## config.mk

```make
export PLATFORM = ihp-sg13g2
export DESIGN_NAME = edge_tap_delay
export DESIGN_NICKNAME = d
export VERILOG_FILES = /design/src/rtl/edge_tap_delay.sv
export SDC_FILE = /design/constraint.sdc
export NUM_CORES = 1
export LEC_CHECK = 0
export ABC_AREA = 1
export BUFFER_PORTS_ARGS = -buffer_cell sg13g2_buf_4
export CAP_MARGIN = 0
export CORE_UTILIZATION = 41
export DETAILED_ROUTE_END_ITERATION = 8
export GPL_TIMING_DRIVEN = 0
export SLEW_MARGIN = 20
export SYNTH_ARGS = -nofsm -noshare
export SYNTH_HDL_FRONTEND = slang
export SYNTH_SLANG_ARGS = --single-unit
```

## constraint.sdc

```tcl
create_clock -name clk -period 0.94 [get_ports clk]
set_clock_uncertainty 0.15 [all_clocks]
set_input_delay 0.094 -clock clk [delete_from_list [all_inputs] [get_ports clk]]
set_output_delay 0.094 -clock clk [all_outputs]
set_load 0.02 [all_outputs]
```

## src/rtl/edge_tap_delay.sv

```systemverilog
// edge_tap_delay: single-bit edge detector plus a variable-tap shift-register delay line
// Ports: clk, rst_n (async active-low), ce (enable for both registers)
//        i -> pe/ne/ee (edges of i against its last enabled sample)
//        d -> q (d delayed a+1 enabled clocks, tap select a)
module edge_tap_delay #(
  parameter int WID = 1,
  parameter int DEP = 16,
  localparam int AW = $clog2(DEP)
) (
  input  logic           clk,
  input  logic           rst_n,
  input  logic           ce,
  input  logic           i,
  output logic           pe,
  output logic           ne,
  output logic           ee,
  input  logic [AW-1:0]  a,
  input  logic [WID-1:0] d,
  output logic [WID-1:0] q
);
  logic           ed_q, ed_d;
  logic [WID-1:0] s_q [DEP];
  logic [WID-1:0] s_d [DEP];
  always_comb begin
    ed_d = ce ? i : ed_q;
    s_d[0] = ce ? d : s_q[0];
    for (int k = 1; k < DEP; k++) s_d[k] = ce ? s_q[k-1] : s_q[k];
  end
  always_ff @(posedge clk or negedge rst_n) begin
    if (!rst_n) begin
      ed_q <= 1'b0;
      for (int k = 0; k < DEP; k++) s_q[k] <= '0;
    end else begin
      ed_q <= ed_d;
      s_q <= s_d;
    end
  end
  assign pe = i & ~ed_q;
  assign ne = ~i & ed_q;
  assign ee = i ^ ed_q;
  assign q  = s_q[a];
endmodule

```

==> out/metrics.json, run 1 <==
{
  "run_status": "finished, violations left",
  "failing_checks": "setup timing",
  "insertion_delay_ns": 0.18,
  "synth-seq-area-share_pct": 52.04,
  "via_cell_ratio": 5.504,
  "ctsRootBufferMaster": "sg13g2_buf_2",
  "antenna_cells": 0,
  "setup.reg_to_reg.worst_slack_ns": 0.30,
  "boundaryPins": 13,
  "metal2_usage_pct": 10.43,
  "worstHoldStart": "ce",
  "final.setup.worst_slack_ns": -0.1043,
  "vias": 633,
  "period_minus_slack_ns": 1.044,
  "post_route_cells_drive_above_1_share_pct": 44.35,
  "crit_buf_inv": 1,
  "cts_tree": "built",
  "start_util_pct": 42.73,
  "power_leakage_nw": 120.8,
  "max_freq_ghz": 0.9576,
  "crit_chain": "nand2_1 > nand3_1 > nand3_1 > nand2_1 > nand2b_2 > nand2_2 > buf_8",
  "pin_count_of_the_biggest_net_entering_global_routing": 9,
  "worst_tran_pin_value_ns": 0.2190,
  "post_route_core_utilization_pct": 54.51,
  "post_route_standard_cell_area_excluding_fillers_um2": 2041,
  "dp.final_hpwl_um": 1729,
  "critical_path_depth": 7,
  "postSynthNetCount": 87,
  "power.total_mw": 2.211,
  "slowest_delay_ns": 0.19,
  "layout_worst_path_cycle_share_pct": 111.1,
  "final-setup-viol-count": 1,
  "report.final.hold_viol_count": 0,
  "yosysTopAreaCellShare_pct": 52.04,
  "worstPathArrival_ns": 0.80,
  "post_dp_cell_area_um2": 1782,
  "required_ns": 0.70,
  "fp.dieW_um": 97.48,
  "setup_repair_after_global_routing_missed_its_margin": "yes",
  "mostFrequentLayoutCell": "sg13g2_dfrbpq_2",
  "number_of_clock_buffers_inserted_by_tritoncts": 5,
  "crit_path_start_kind": "flop",
  "count_of_yosys_warnings_during_synthesis": 1,
  "timing.critical_path.to_type": "primary output",
  "detail_route.drc_violations": 0,
  "layout.cells.most_common_list": "sg13g2_dfrbpq_2, sg13g2_mux2_1, sg13g2_buf_1",
  "max_slew_margin_pct": 91.26,
  "clock_tree.htree_level_count": 2,
  "cpLargestDelayFamily": "simple AND/OR/NAND/NOR gates",
  "timing_max_transition_violations_final": 0,
  "tapcell.inserted": 0,
  "cp_max_fanout": 2,
  "worst_setup_hold_path_clk_slew_ns": 0.05,
  "ys_seq_elements": 17,
  "die_h_um": 97.48,
  "worst-r2r-cell-count": 2,
  "powerDensity_nw_per_um2": 1083,
  "placement_rows": 16,
  "worstHoldEndpoint": "s_q[4]",
  "worst_min_delay_path_category": "in -> reg",
  "drt_first_iter_violations": 56,
  "r2r-start": "s_q[10]",
  "crit_type": "reg -> out",
  "drt-total-wl_um": 2363,
  "yosys.area.top_type": "sg13g2_dfrbpq_1",
  "nets": 123,
  "groute.layer.metal3.usage_pct": 6.209,
  "reg2reg_to": "s_q[10]",
  "busiest_layer": "Metal2",
  "gp_congestion": 0.4512,
  "use_metal4_pct": 0,
  "die_area_um2": 9501,
  "deepest_clock_path_buffer_count": 2,
  "grt_usage_pct": 4.021,
  "drt.antenna.violating_nets": 0,
  "syn-mean-instance-area_um2": 20.52,
  "worst_ir_drop_vdd_v": 0.007200,
  "yosys.cell_types.count": 15,
  "netlist_area_um2": 1600,
  "initial_drt_pass_iterations": 4,
  "pins_over_their_fanout_limit": 0,
  "placement.io_buffers": 10,
  "max_cap_viol_count": 0,
  "grt_first_pass_wirelength_um": 3909,
  "wl_per_cell_um": 20.55,
  "floorplan.core_area_um2": 3745,
  "grt_pass1_vias": 675,
  "cp_slowest_cell": "sg13g2_dfrbpq_2",
  "fillCellCount": 210,
  "gr-total-overflow": 0,
  "timing.hold.worst_path_depth": 3,
  "number_of_antenna_violations_at_the_first_check_in_global_routing": 0,
  "area_delta_synth_final_pct": 27.55,
  "synth_cells": 78,
  "clock_sinks": 17,
  "synth.area.top_cells": "sg13g2_dfrbpq_1, sg13g2_mux2_1, sg13g2_nand2_1, sg13g2_nand3_1, sg13g2_nand2_2"
}
## metal layers
metal | routed length, um | part of all wire [%] | vias up
Metal5 | 0 | 0 | -
Metal4 | 37 | 1.6 | 0
Metal3 | 1014 | 43 | 4
Metal2 | 1311 | 55 | 283
Metal1 | - | - | 346
## worst reg2reg max path, delay by kind of cell (launching register included)
| kind | cells | stage delay [ns] |
|---|---|---|
| buffers and inverters | 1 | 0.08 |
| muxes | 1 | 0.11 |
| DFF | 1 | 0.19 |
## cell families (layout without fill, tap and decap cells)
family / count (synthesis) / in the layout / synth area share, %
and+or+nand+nor: 37 / 37 / 20.18
AOI/OAI and AO/OA: 1 / 1 / 0.5669
DFF: 17 / 17 / 52.04
muxes: 16 / 16 / 18.14
buffers and inverters: 7 / 44 / 9.070
## worst max path at each step
stage,start,endpoint,slack [ns]
2_1_floorplan,ed_q,ee,0.15
3_3_place_gp,s_q[12],q,0.09
3_5_place_dp,ce,s_q[10],-0.23
4_1_cts,s_q[3],q,-0.11
5_1_grt,s_q[2],q,-0.20
6_report,s_q[10],q,-0.10
## synth_stat cells (all sizes together)
library cell and instances:
buf 3, dfrbpq 17, inv 4, mux2 16
nand2 21, nand2b 1, nand3 12, nor2 1
nor2b 1, o21ai 1, or2 1
## registers in the layout (all words and copies together) (netlist names)
name / flops
s_q: 16
ed_q: 1
## through the flow
stage	worst slack, ns	setup TNS (ns)	instances	hold WS, ns
after floorplan	0.1499	0	78	0.03957
after global placement	0.08652	0	88	0.1080
after detailed placement	-0.2328	-1.763	93	0.1181
after CTS	-0.1073	-0.1073	113	0.1066
after global routing	-0.1962	-0.2227	115	0.09685
final	-0.1043	-0.1043	115	0.1164
## final cells by class
cell class                 count  area, um2  area share, %
sequential                    17      863.7          42.31
timing repair buffer          29      332.0          16.27
multi-input combinational     54      636.9          31.20
clock buffer                   5      45.36          2.222
inverter                       4      54.43          2.667
clock inverter                 3      16.33         0.8000
buffer                         3      92.53          4.533
## power breakdown
| group | switching [mW] | internal, mW | total (mW) |
|---|---|---|---|
| registers | 0.0991 | 1.37 | 1.47 |
| clock network | 0.155 | 0.115 | 0.270 |
| logic | 0.178 | 0.295 | 0.473 |
## what timing repair did
action | 4_1_cts | 5_1_grt
pin swaps | 5 | 7
endpoints found under the setup margin | 8 | 2
gates resized for setup | 21 | 4
hold buffers | 4 | 0
endpoints found under the hold margin | 4 | 0
setup buffers | 8 | 2
Note: power is estimated with default switching activity, not from simulation.
==> inputs of run 2 (changes only) <==
CORE_ASPECT_RATIO = 1.1   (was default)
CORE_UTILIZATION = 30   (was 41)
CTS_CLUSTER_SIZE = 5   (was default)
==> run 2 against run 1 <==
The run still ends with setup timing unresolved. Wire length up 6.5%. Sequential cell count unchanged. Sequential share of layout area is 0.90 points lower. Via count fell by 3.3%. Clock power is 38% higher. Sequential power about the same. Critical path depth stayed put. Final cell count down 1.7%. Largest power group unchanged.
==> out/metrics.json, run 2 (synthesized netlist as in run 1, its figures left out) <==
{
  "run_status": "finished, violations left",
  "failing_checks": "setup timing",
  "die_area": {"value": 11680, "unit": "um2", "change": "+23%"},
  "placement_rows": {"value": 19, "change": "+3"},
  "ctsRootBufferMaster": "sg13g2_buf_4",
  "number_of_clock_buffers_inserted_by_tritoncts": {"value": 5, "change": "unchanged"},
  "largest-register": "s_q",
  "pin_count_of_the_biggest_net_entering_global_routing": {"value": 9, "change": "unchanged"},
  "max_cap_viol_count": {"value": 0, "change": "unchanged"},
  "routed-wl-metal3": {"value": 921, "unit": "um", "change": "-9.2%"},
  "period_minus_slack": {"value": 1.029, "unit": "ns", "change": "-0.01551 ns"},
  "layout.cells.most_common_list": "sg13g2_mux2_1, sg13g2_dfrbpq_2, sg13g2_buf_4",
  "grt_usage": {"value": 3.499, "unit": "%", "change": "-0.52 points"},
  "nets": {"value": 121, "change": "-1.6%"},
  "max_slew_margin": {"value": 90.72, "unit": "%", "change": "-0.54 points"},
  "insertion_delay": {"value": 0.19, "unit": "ns", "change": "about the same"},
  "drt-total-wl": {"value": 2516, "unit": "um", "change": "+6.5%"},
  "routedLengthmetal2": {"value": 1555, "unit": "um", "change": "+19%"},
  "gr-total-overflow": {"value": 0, "change": "unchanged"},
  "drt.antenna.violating_nets": {"value": 0, "change": "unchanged"},
  "crit_buf_inv": {"value": 1, "change": "unchanged"},
  "detail_route.drc_violations": {"value": 0, "change": "unchanged"},
  "grt_pass1_vias": {"value": 680, "change": "+0.74%"},
  "max_freq": {"value": 0.9720, "unit": "GHz", "change": "+1.5%"},
  "crit_path_start_kind": "flop",
  "largest_reg_flops": {"value": 16, "change": "unchanged"},
  "vias": {"value": 612, "change": "-3.3%"},
  "final-setup-viol-count": {"value": 1, "change": "unchanged"},
  "timing.critical_path.to_type": "primary output",
  "crit_chain": "nand2_2 > nand3_1 > nand3_1 > nand2_1 > nand2b_2 > nand2_2 > buf_8",
  "via_cell_ratio": {"value": 5.416, "change": "-1.6%"},
  "post_route_cells_drive_above_1_share": {"value": 46.90, "unit": "%", "change": "+2.6 points"},
  "metal4_length": {"value": 39, "unit": "um", "change": "+5.4%"},
  "hold-worst-slack": {"value": 0.1197, "unit": "ns", "change": "+0.003253 ns"},
  "cp_slowest_cell": "sg13g2_dfrbpq_2",
  "boundaryPins": {"value": 13, "change": "unchanged"},
  "worst_setup_hold_path_clk_slew": {"value": 0.04, "unit": "ns", "change": "about the same"},
  "power_leakage": {"value": 194.9, "unit": "nW", "change": "+61%"},
  "worstPathArrival": {"value": 0.78, "unit": "ns", "change": "-0.02 ns"},
  "cp_max_fanout": {"value": 2, "change": "unchanged"},
  "power.total": {"value": 2.335, "unit": "mW", "change": "+5.6%"},
  "cpLargestDelayFamily": "simple AND/OR/NAND/NOR gates",
  "fp.dieW": {"value": 104.6, "unit": "um", "change": "+7.3%"},
  "drt_first_iter_violations": {"value": 46, "change": "-18%"},
  "layout_worst_path_cycle_share": {"value": 109.4, "unit": "%", "change": "-1.7 points"},
  "dp.final_hpwl": {"value": 1824, "unit": "um", "change": "+5.5%"},
  "deepest_clock_path_buffer_count": {"value": 2, "change": "unchanged"},
  "worst_min_delay_path_category": "in -> reg",
  "final.setup.worst_slack": {"value": -0.08881, "unit": "ns", "change": "+0.01551 ns"},
  "placement.io_buffers": {"value": 10, "change": "unchanged"},
  "clock_tree.htree_level_count": {"value": 2, "change": "unchanged"},
  "crit_type": "reg -> out",
  "die_h": {"value": 111.6, "unit": "um", "change": "+14%"},
  "slowest_delay": {"value": 0.19, "unit": "ns", "change": "about the same"},
  "wl_per_cell": {"value": 22.27, "unit": "um", "change": "+8.4%"},
  "setup_repair_after_global_routing_missed_its_margin": "yes",
  "worst_ir_drop_vdd": {"value": 0.006368, "unit": "V", "change": "-12%"},
  "setup-tns-final": {"value": -0.08881, "unit": "ns", "change": "+0.01551 ns"},
  "cts_tree": "built",
  "antenna_cells": {"value": 0, "change": "unchanged"},
  "grt_first_pass_wirelength": {"value": 4262, "unit": "um", "change": "+9.0%"},
  "powerDensity": {"value": 1122, "unit": "nW/um2", "change": "+3.6%"},
  "worst_tran_pin_value": {"value": 0.2326, "unit": "ns", "change": "+0.01358 ns"},
  "clock_sinks": {"value": 17, "change": "unchanged"},
  "number_of_antenna_violations_at_the_first_check_in_global_routing": {"value": 0, "change": "unchanged"},
  "floorplan.core_area": {"value": 4964, "unit": "um2", "change": "+33%"},
  "gp_congestion": {"value": 0.4355, "change": "-3.5%"},
  "required": {"value": 0.70, "unit": "ns", "change": "about the same"},
  "initial_drt_pass_iterations": {"value": 4, "change": "unchanged"},
  "pins_over_their_fanout_limit": {"value": 0, "change": "unchanged"},
  "tapcell.inserted": {"value": 0, "change": "unchanged"},
  "area_delta_synth_final_pct": 30.05,
  "report.final.hold_viol_count": {"value": 0, "change": "unchanged"},
  "timing_max_transition_violations_final": {"value": 0, "change": "unchanged"},
  "start_util": {"value": 32.24, "unit": "%", "change": "-10 points"},
  "reg_top3": "s_q x16, ed_q x1"
}
run 2: cell types whose count changed in the layout (fill, tap and decap cells not counted), sizes merged:
cell,previous run,this run
buf,33,31
run 2: cell type report:
type | count | area (um2)
Buffer | 3 | 92.53
Clock buffer | 5 | 72.58
Clock inverter | 3 | 16.33
Fill cell | 312 | 2883
Inverter | 4 | 58.06
Multi-Input combinational cell | 54 | 647.7
Sequential cell | 17 | 861.8
Timing Repair Buffer | 27 | 332.0
run 2: power by group:
part	internal [mW]	switching [mW]
Combinational	0.300	0.180
Clock	0.205	0.168
Sequential	1.37	0.112
run 2: timing repair:
action                                 4_1_cts  5_1_grt
hold buffers                                 4        0
setup buffers                                7        1
resized for setup                           22        8
pin swaps                                   12        8
gates cloned                                 0        0
endpoints found under the hold margin        5        0
setup endpoints to repair                    8        2
run 2: metrics by stage:
stage	util (%)	instance area, um2	cells	worst slack [ns]
floorplan	-	1600	78	0.1499
finish	41.92	2081	113	-0.08881
detailed placement	35.89	1782	93	-0.2212
CTS	41.19	2045	112	-0.09160
global placement	35.16	1745	88	0.09276
global route	41.92	2081	113	-0.1647
run 2: worst register-to-register path: cells and delay by family, from the launching register on:
family	cells	stage delay, ns
buffers and inverters	1	0.08
flip-flops	1	0.19
multiplexers	1	0.11
run 2: path summary, 6_finish.rpt:
kind / slack [ns] / cells past startpoint / end / from
setup / recovery: -0.09 / 7 / q / s_q[14]
setup reg to reg: 0.29 / 2 / s_q[0] / s_q[1]
hold / removal: 0.12 / 3 / s_q[7] / ce
hold reg to reg: 0.16 / 2 / ed_q / ed_q
max in group asynchronous: 0.16 / 3 / s_q[0] / rst_n
min in group asynchronous: 0.19 / 2 / s_q[2] / rst_n
run 2: metal layers:
layer	track usage [%]	part of all wire, %	up-vias
Metal4	0	1.6	0
Metal1	-	-	341
Metal2	10.05	62	263
Metal5	0	0	-
Metal3	4.644	37	8
==> inputs of run 3 (changes only) <==
REMOVE_ABC_BUFFERS = 1   (was default)
==> run 3 against run 2 <==
Design area shrank 4.1%. Wire length grew 6.0%. Register-to-register slack lost 0.19 ns. Die area is the same. Worst hold slack gained 0.051 ns. Power shrank 0.69%. The flow still finishes with violations (setup timing). Critical endpoint unchanged. Setup slack lost 0.014 ns.
==> out/metrics.json, run 3 (synthesized netlist as in run 1, its figures left out) <==
{
  "run_status": "finished, violations left",
  "failing_checks": "setup timing",
  "layout.cells.most_common_list": "sg13g2_buf_4, sg13g2_mux2_1, sg13g2_nand3_1",
  "drt-total-wl": {"value": 2668, "unit": "um", "change": "+6.0%"},
  "nets": {"value": 120, "change": "-0.83%"},
  "grt_first_pass_wirelength": {"value": 4248, "unit": "um", "change": "-0.33%"},
  "post_route_core_utilization": {"value": 40.20, "unit": "%", "change": "-1.7 points"},
  "timing.critical_path.to_type": "primary output",
  "worst_tran_pin_value": {"value": 0.2281, "unit": "ns", "change": "-0.004556 ns"},
  "grt_usage": {"value": 3.534, "unit": "%", "change": "+0.036 points"},
  "boundaryPins": {"value": 13, "change": "unchanged"},
  "routedLengthmetal2": {"value": 1462, "unit": "um", "change": "-6.0%"},
  "detail_route.drc_violations": {"value": 0, "change": "unchanged"},
  "number_of_clock_buffers_inserted_by_tritoncts": {"value": 5, "change": "unchanged"},
  "routed-wl-metal3": {"value": 1072, "unit": "um", "change": "+16%"},
  "die_area": {"value": 11680, "unit": "um2", "change": "unchanged"},
  "worstPathArrival": {"value": 0.80, "unit": "ns", "change": "+0.02 ns"},
  "worst_setup_hold_path_clk_slew": {"value": 0.04, "unit": "ns", "change": "about the same"},
  "worst_ir_drop_vdd": {"value": 0.004000, "unit": "V", "change": "-37%"},
  "deepest_clock_path_buffer_count": {"value": 2, "change": "unchanged"},
  "crit_path_start_kind": "flop",
  "period_minus_slack": {"value": 1.043, "unit": "ns", "change": "+0.01425 ns"},
  "fp.dieW": {"value": 104.6, "unit": "um", "change": "unchanged"},
  "die_h": {"value": 111.6, "unit": "um", "change": "unchanged"},
  "cp_max_fanout": {"value": 2, "change": "unchanged"},
  "largest_reg_flops": {"value": 16, "change": "unchanged"},
  "grt_pass1_vias": {"value": 687, "change": "+1.0%"},
  "pins_over_their_fanout_limit": {"value": 0, "change": "unchanged"},
  "worstHoldStart": "ed_q",
  "pin_count_of_the_biggest_net_entering_global_routing": {"value": 9, "change": "unchanged"},
  "insertion_delay": {"value": 0.19, "unit": "ns", "change": "about the same"},
  "ctsRootBufferMaster": "sg13g2_buf_4",
  "setup-tns-final": {"value": -0.1031, "unit": "ns", "change": "-0.01425 ns"},
  "dp.final_hpwl": {"value": 1818, "unit": "um", "change": "-0.37%"},
  "metal4_length": {"value": 133, "unit": "um", "change": "+240%"},
  "via_cell_ratio": {"value": 6.045, "change": "+12%"},
  "tapcell.inserted": {"value": 0, "change": "unchanged"},
  "mostFrequentLayoutCell": "sg13g2_buf_4",
  "powerDensity": {"value": 1162, "unit": "nW/um2", "change": "+3.6%"},
  "power_leakage": {"value": 200.0, "unit": "nW", "change": "+2.6%"},
  "report.final.hold_viol_count": {"value": 0, "change": "unchanged"},
  "clock_sinks": {"value": 17, "change": "unchanged"},
  "max_slew_margin": {"value": 90.90, "unit": "%", "change": "+0.18 points"},
  "layout_worst_path_cycle_share": {"value": 111.0, "unit": "%", "change": "+1.5 points"},
  "max_cap_viol_count": {"value": 0, "change": "unchanged"},
  "gp_congestion": {"value": 0.4403, "change": "+1.1%"},
  "cts_tree": "built",
  "max_freq": {"value": 0.9587, "unit": "GHz", "change": "-1.4%"},
  "final.setup.worst_slack": {"value": -0.1031, "unit": "ns", "change": "-0.01425 ns"},
  "number_of_antenna_violations_at_the_first_check_in_global_routing": {"value": 0, "change": "unchanged"},
  "vias": {"value": 677, "change": "+11%"},
  "drt_first_iter_violations": {"value": 24, "change": "-48%"},
  "placement.io_buffers": {"value": 12, "change": "+2"},
  "clock_tree.htree_level_count": {"value": 2, "change": "unchanged"},
  "r2r-start": "s_q[1]",
  "startpoint": "s_q[9]",
  "worst_min_delay_path_category": "reg -> reg",
  "setup_repair_after_global_routing_missed_its_margin": "yes",
  "antenna_cells": {"value": 0, "change": "unchanged"},
  "reg_top3": "s_q x16, ed_q x1",
  "start_util": {"value": 32.24, "unit": "%", "change": "unchanged"},
  "wl_per_cell": {"value": 23.82, "unit": "um", "change": "+7.0%"},
  "timing_max_transition_violations_final": {"value": 0, "change": "unchanged"},
  "fillCellCount": {"value": 307, "change": "-1.6%"},
  "placement_rows": {"value": 19, "change": "unchanged"},
  "required": {"value": 0.70, "unit": "ns", "change": "about the same"},
  "initial_drt_pass_iterations": {"value": 4, "change": "unchanged"},
  "gr-total-overflow": {"value": 0, "change": "unchanged"},
  "area_delta_synth_final_pct": 24.72,
  "floorplan.core_area": {"value": 4964, "unit": "um2", "change": "unchanged"},
  "largest-register": "s_q",
  "crit_type": "reg -> out",
  "final-setup-viol-count": {"value": 1, "change": "unchanged"},
  "drt.antenna.violating_nets": {"value": 0, "change": "unchanged"},
  "hold-worst-slack": {"value": 0.1707, "unit": "ns", "change": "+0.05108 ns"},
  "post_route_cells_drive_above_1_share": {"value": 41.96, "unit": "%", "change": "-4.9 points"}
}
run 3: final cells by class:
| cell class | instances | area [um2] | area share [%] |
|---|---|---|---|
| clock inverters | 3 | 16.33 | 0.8182 |
| repair buffers | 29 | 352.0 | 17.64 |
| multi-input cells | 54 | 647.7 | 32.45 |
| flip-flops and latches | 17 | 852.8 | 42.73 |
| clock buffers | 5 | 72.58 | 3.636 |
| inverters | 4 | 54.43 | 2.727 |
run 3: stage by stage:
step	cells	instance area [um2]	worst slack [ns]	power (mW)
final	112	1996	-0.1031	2.319
after global routing	112	1996	-0.1800	2.428
after CTS	107	1940	-0.1007	2.259
after detailed placement	92	1718	-0.2063	1.809
after global placement	87	1682	0.05403	1.785
after floorplan	75	1508	0.1499	1.663
run 3: worst max-delay path, stage by stage, from the launching register on:
cell             delay (ns)
sg13g2_dfrbpq_2        0.19
sg13g2_nand2_2         0.04
sg13g2_nand3_1         0.10
sg13g2_nand3_1         0.06
sg13g2_nand2_1         0.06
sg13g2_nand2b_2        0.04
sg13g2_nand2_2         0.05
sg13g2_buf_8           0.08
run 3: report_power, final:
group	switching, mW	total [mW]	internal, mW
clock	0.167	0.372	0.204
combinational	0.174	0.455	0.282
sequential	0.136	1.49	1.36
run 3: worst paths after layout:
| kind | slack [ns] | cells after the start | to |
|---|---|---|---|
| max in group asynchronous | 0.17 | 3 | s_q[0] |
| worst min-delay path | 0.17 | 2 | ed_q |
| worst max-delay path | -0.10 | 7 | q |
| min in group asynchronous | 0.19 | 2 | s_q[2] |
| worst min register to register | 0.17 | 2 | ed_q |
| worst max register to register | 0.10 | 5 | s_q[1] |
run 3: routing by layer:
| metal | part of all wire (%) | up-vias | GRT usage [%] |
|---|---|---|---|
| Metal2 | 55 | 309 | 9.671 |
| Metal5 | 0 | - | 0 |
| Metal3 | 40 | 23 | 4.738 |
| Metal1 | - | 345 | - |
| Metal4 | 5.0 | 0 | 0.4168 |
run 3: timing repair:
action | CTS | global route
cloned | 0 | 0
endpoints found under the setup margin | 2 | 9
pin swaps | 3 | 4
resized for setup | 15 | 8
setup buffers | 3 | 14
hold buffers | 4 | 0
hold endpoints to repair | 6 | 0
